File: config.mk
export PLATFORM = ihp-sg13g2
export DESIGN_NAME = fifo_1clk_std
export DESIGN_NICKNAME = d
export VERILOG_FILES = /design/src/rtl/fifo_1clk_std.sv
export SDC_FILE = /design/constraint.sdc
export NUM_CORES = 2
export LEC_CHECK = 0
export BUFFER_PORTS_ARGS = -buffer_cell sg13g2_buf_4
export CAP_MARGIN = 20
export CORE_ASPECT_RATIO = 0.6
export CORE_UTILIZATION = 47
export DETAILED_ROUTE_END_ITERATION = 8
export MAX_ROUTING_LAYER = Metal4
export PLACE_DENSITY = 0.63
export SLEW_MARGIN = 20
export SYNTH_ARGS = -nofsm -noshare
export SYNTH_HDL_FRONTEND = slang
export SYNTH_SLANG_ARGS = --single-unit
export TNS_END_PERCENT = 5
File: constraint.sdc
create_clock -name clk -period 3.5 [get_ports clk]
set_clock_uncertainty 0.1 [all_clocks]
set_input_delay 0.35 -clock clk [delete_from_list [all_inputs] [get_ports clk]]
set_output_delay 0.35 -clock clk [all_outputs]
set_load 0.02 [all_outputs]
File: src/rtl/fifo_1clk_std.sv
// Single-clock block-RAM FIFO in standard read mode (1-cycle read latency).
// Flags are registered from next-state occupancy. Data counts saturate.
module fifo_1clk_std #(
   parameter int unsigned           FIFO_WRITE_DEPTH    = 128,
   parameter int unsigned           DATA_WIDTH          = 32,
   parameter int unsigned           WR_DATA_COUNT_WIDTH = 7,
   parameter int unsigned           RD_DATA_COUNT_WIDTH = 7,
   parameter int unsigned           PROG_FULL_THRESH    = 10,
   parameter int unsigned           PROG_EMPTY_THRESH   = 10,
   parameter logic [DATA_WIDTH-1:0] DOUT_RESET_VALUE    = '0
) (
   input  logic                           clk,
   input  logic                           reset_n,
   input  logic                           wr_en,
   input  logic [DATA_WIDTH-1:0]          din,
   output logic                           full,
   output logic                           overflow,
   output logic                           wr_rst_busy,
   input  logic                           rd_en,
   output logic [DATA_WIDTH-1:0]          dout,
   output logic                           empty,
   output logic                           underflow,
   output logic                           rd_rst_busy,
   output logic                           prog_full,
   output logic                           prog_empty,
   output logic [WR_DATA_COUNT_WIDTH-1:0] wr_data_count,
   output logic [RD_DATA_COUNT_WIDTH-1:0] rd_data_count
);

   localparam int unsigned AW         = $clog2(FIFO_WRITE_DEPTH);
   localparam int unsigned WR_CNT_MAX = (32'd1 << WR_DATA_COUNT_WIDTH) - 32'd1;
   localparam int unsigned RD_CNT_MAX = (32'd1 << RD_DATA_COUNT_WIDTH) - 32'd1;
   localparam logic [2:0]  BUSY_EDGES = 3'd4;

   logic [DATA_WIDTH-1:0]          mem_q [FIFO_WRITE_DEPTH];
   logic [AW:0]                    wr_ptr_q, wr_ptr_d;
   logic [AW:0]                    rd_ptr_q, rd_ptr_d;
   logic [DATA_WIDTH-1:0]          dout_q, dout_d;
   logic                           full_q, full_d;
   logic                           empty_q, empty_d;
   logic                           prog_full_q, prog_full_d;
   logic                           prog_empty_q, prog_empty_d;
   logic                           overflow_q, overflow_d;
   logic                           underflow_q, underflow_d;
   logic [WR_DATA_COUNT_WIDTH-1:0] wr_cnt_q, wr_cnt_d;
   logic [RD_DATA_COUNT_WIDTH-1:0] rd_cnt_q, rd_cnt_d;
   logic [2:0]                     busy_cnt_q, busy_cnt_d;
   logic                           rst_busy_q, rst_busy_d;
   logic                           wr_accept, rd_accept;
   logic [AW:0]                    occ_d;
   logic [31:0]                    occ32;

   always_comb begin
      wr_accept = wr_en & ~full_q & ~rst_busy_q;
      rd_accept = rd_en & ~empty_q & ~rst_busy_q;

      wr_ptr_d = wr_ptr_q;
      rd_ptr_d = rd_ptr_q;
      dout_d   = dout_q;
      if (wr_accept) wr_ptr_d = wr_ptr_q + 1'b1;
      if (rd_accept) begin
         rd_ptr_d = rd_ptr_q + 1'b1;
         dout_d   = mem_q[rd_ptr_q[AW-1:0]];
      end

      occ_d        = wr_ptr_d - rd_ptr_d;
      occ32        = 32'(occ_d);
      full_d       = (occ32 == FIFO_WRITE_DEPTH);
      empty_d      = (occ32 == 32'd0);
      prog_full_d  = (occ32 >= PROG_FULL_THRESH);
      prog_empty_d = (occ32 <= PROG_EMPTY_THRESH);
      overflow_d   = wr_en & (full_q | rst_busy_q);
      underflow_d  = rd_en & (empty_q | rst_busy_q);

      wr_cnt_d = (occ32 > WR_CNT_MAX) ? WR_DATA_COUNT_WIDTH'(WR_CNT_MAX)
                                      : WR_DATA_COUNT_WIDTH'(occ32);
      rd_cnt_d = (occ32 > RD_CNT_MAX) ? RD_DATA_COUNT_WIDTH'(RD_CNT_MAX)
                                      : RD_DATA_COUNT_WIDTH'(occ32);

      // Busy holds through the first four edges after reset release.
      busy_cnt_d = busy_cnt_q;
      if (busy_cnt_q != BUSY_EDGES) busy_cnt_d = busy_cnt_q + 3'd1;
      rst_busy_d = (busy_cnt_d != BUSY_EDGES);
   end

   always_ff @(posedge clk) begin
      if (wr_accept) mem_q[wr_ptr_q[AW-1:0]] <= din;
   end

   always_ff @(posedge clk or negedge reset_n) begin
      if (!reset_n) begin
         wr_ptr_q     <= '0;
         rd_ptr_q     <= '0;
         dout_q       <= DOUT_RESET_VALUE;
         full_q       <= 1'b0;
         empty_q      <= 1'b1;
         prog_full_q  <= 1'b0;
         prog_empty_q <= 1'b1;
         overflow_q   <= 1'b0;
         underflow_q  <= 1'b0;
         wr_cnt_q     <= '0;
         rd_cnt_q     <= '0;
         busy_cnt_q   <= '0;
         rst_busy_q   <= 1'b1;
      end else begin
         wr_ptr_q     <= wr_ptr_d;
         rd_ptr_q     <= rd_ptr_d;
         dout_q       <= dout_d;
         full_q       <= full_d;
         empty_q      <= empty_d;
         prog_full_q  <= prog_full_d;
         prog_empty_q <= prog_empty_d;
         overflow_q   <= overflow_d;
         underflow_q  <= underflow_d;
         wr_cnt_q     <= wr_cnt_d;
         rd_cnt_q     <= rd_cnt_d;
         busy_cnt_q   <= busy_cnt_d;
         rst_busy_q   <= rst_busy_d;
      end
   end

   assign full          = full_q;
   assign empty         = empty_q;
   assign prog_full     = prog_full_q;
   assign prog_empty    = prog_empty_q;
   assign overflow      = overflow_q;
   assign underflow     = underflow_q;
   assign dout          = dout_q;
   assign wr_data_count = wr_cnt_q;
   assign rd_data_count = rd_cnt_q;
   assign wr_rst_busy   = rst_busy_q;
   assign rd_rst_busy   = rst_busy_q;

endmodule

==> metrics.cfg <==
[status]
status=complete, but fails checks
failed_checks=fanout limit

[detailed_routing]
wl_metal2_um=332000
firstDrtPassIters=4
drcViolationCount=0
metal4_wirelength_um=9230
vias=104319
vias_per_cell=6.11
wl_um=764000
avgRoutedWirePerCell_um=44.7
drt-initial-drc-count=4006
ant_nets=0
route.metal3.wl_um=423000

[global_routing]
first_global_vias=118866
gr-total-overflow=0
grt_max_degree=17
grt_pass1_wl_um=1070000
grtUsageTotal_pct=16.5
antenna_found_initial=23

[place]
gp_congestion=0.557
io_buffers=89
dp_hpwl_um=582000

[synth]
synth_mux_area_share_pct=36.4
synth_area_um2=344000
synth_xor_area_share_pct=0.114
synth_comb_area_leader=multiplexers
synthCells=11480
synth_sequential_area_ratio_pct=59.2
synth_compound_area_share_pct=0.279
synth_area_leaders=dfrbpq_1 59%, mux2_1 22%, mux4_1 15%
synth_top_area_share_pct=59.2
yosys.cell_types.count=36
ys_ff_latch=4161
avgSynthCellArea_um2=30.0
yosys.area.top_type=dfrbpq_1
yosys.area_share.simple_pct=0.766
yosys_warnings=1

[sta]
worstMarginPinSlew_ns=0.913
finalHoldViolations=0
relSlewSlack_pct=63.6
drv_fanout=8
tns_ns=0
final-max-slew-violation-count=0
max_freq_mhz=319
finalCritPeriodShare_pct=89.5
fin_crit_ns=3.13
rsz0062_at_grt=false
finalSetupViolations=0

[floorplanning]
die_area_um2=796000
rows=175
start_util_pct=47.1
taps=0
core_area_um2=731000
die_h_um=698
fp.dieW_um=1140
pin_count=90

[worst_setup_path]
crit_path_start_kind=input pin
crit_buf_inv=4
cpPeakStageDelay_ns=0.74
crit_path_frequent_cell=nand2_1
worstPathCellList=dlygate4sd3_1, buf_4, nor2b_1, nand2_1, nor2_1, buf_1, nand2_1, buf_2, mux2_1
worst-setup-path-type=input pin to flop
crit_slowest_cell=nand2_1
cp.required_ns=3.81
arrival_ns=3.45
critPathMaxFanout=8
cpLargestDelayFamily=simple AND/OR/NAND/NOR gates
end_kind=flop

[layout]
final_core_util_pct=57.1
drive_gt1_share_pct=7.82
fin_nets=16987
syn2layout_area_growth_pct=21.1
layout_common_cells=4161 x dfrbpq_1, 4098 x mux2_1, 4096 x tiehi
final_common_cell=dfrbpq_1

[power_and_ir_drop]
p_seq_share_pct=49.3
switchingPower_w=0.0339
swShare_pct=19.9
p_leak_nw=22800
p_int_w=0.136
p_per_area_nw_per_um2=408
vdd_drop_max_mv=12.1
combPwrFrac_pct=22.5
p_clk_share_pct=28.1

[job]
drv_cap=0

[clock_network]
cts_setup_buffers=0
clkTransAtPathRegs_ns=0.02
cts.htree.levels=7
tritoncts=done
cts_root_buffer=buf_16
worstSkewPairLatency_ns=0.54
numCtsBuffers=658
clockBufferDepth=4
postCtsHoldBufs=37
cts_sinks=4161
cts_resized=0

[min_path]
hp-class=flop to flop

flip-flops by register name, summed over array words and instances (netlist names):
register       flops
wr_ptr_q           8
dout              32
busy_cnt_q         3
prog_full          1
underflow          1
overflow           1
mem_q           4096
empty              1
full               1
rd_rst_busy        1
rd_data_count      7
prog_empty         1
rd_ptr_q           8
cells by family after synthesis:
logic type,after synthesis
flops,4161
compound gates,103
mux,5440
simple gates,320
buf+inv,1428
other cells,1
xor+xnor,27
final cells by class:
cell class / count / area, µm²
clock inverters: 1 / 5.44
tie cells: 4096 / 29700
clock buffers: 778 / 35300
inverters: 23 / 127
repair buffers: 2121 / 18400
multi-input cells: 5890 / 129000
fillers: 34543 / 314000
flip-flops and latches: 4161 / 204000
diodes: 9 / 49.0
synthesized netlist by cell type:
master       n
a21o_1       1
a21oi_1     45
a221oi_1     3
a22oi_1      4
and2_1      38
and3_1       1
and4_1       1
buf_1     1108
buf_2      278
buf_4       13
buf_8        6
dfrbpq_1  4161
inv_1       22
inv_2        1
mux2_1    4098
mux4_1    1342
nand2_1    168
nand2_2      1
nand2b_1    10
nand3_1      8
nand3b_1     3
nand4_1      6
nor2_1      29
nor2_2       2
nor2b_1     13
nor3_1      23
nor3_2       3
nor4_1       7
nor4_2       1
o21ai_1     50
or2_1        4
or3_1        1
or4_1        1
tiehi        1
xnor2_1     18
xor2_1       9
power groups by stage:
stage               registers [W]  logic [W]  clock network (W)
finish                     0.0840     0.0384             0.0479
global route               0.0847     0.0403             0.0496
CTS                        0.0840     0.0384             0.0479
detailed placement         0.0845     0.0382                  0
global placement           0.0844     0.0381                  0
floorplan                  0.0827     0.0301                  0
worst reg2reg max path: cells and delay by family, from the launching register on:
kind,cells,stage delay [ns]
and+or+nand+nor,4,1.67
buffers and inverters,2,0.76
DFF,1,0.28
muxes,1,0.17
worst paths after layout:
| path | from | to | slack [ns] | cells past startpoint |
|---|---|---|---|---|
| min in group asynchronous | reset_n | prog_empty | 0.48 | 2 |
| hold / removal | busy_cnt_q[1] | busy_cnt_q[1] | 0.18 | 1 |
| max in group asynchronous | reset_n | dout[13] | 1.88 | 5 |
| hold reg to reg | busy_cnt_q[1] | busy_cnt_q[1] | 0.18 | 1 |
| setup reg to reg | full | mem_q[46][7] | 0.40 | 7 |
| setup / recovery | wr_en | mem_q[46][7] | 0.37 | 9 |
per-stage QoR:
step / std cells / instance area, µm² / hold WS (ns) / total power, W / setup WS, ns
after floorplan: 15575 / 374000 / 0.157 / 0.113 / 1.54
after global placement: 16254 / 381000 / 0.171 / 0.123 / 0.368
after detailed placement: 16254 / 381000 / 0.175 / 0.123 / 0.278
after CTS: 17070 / 417000 / 0.0188 / 0.170 / 0.399
after global routing: 17071 / 417000 / 0.0603 / 0.175 / 0.217
final: 17079 / 417000 / 0.184 / 0.170 / 0.368
layer usage:
layer	track usage (%)	part of all wire (%)
Metal2	23.0	44
Metal3	24.3	55
Metal4	0.245	1.2
Metal5	-	0
Power figures use the tool's default switching activity.
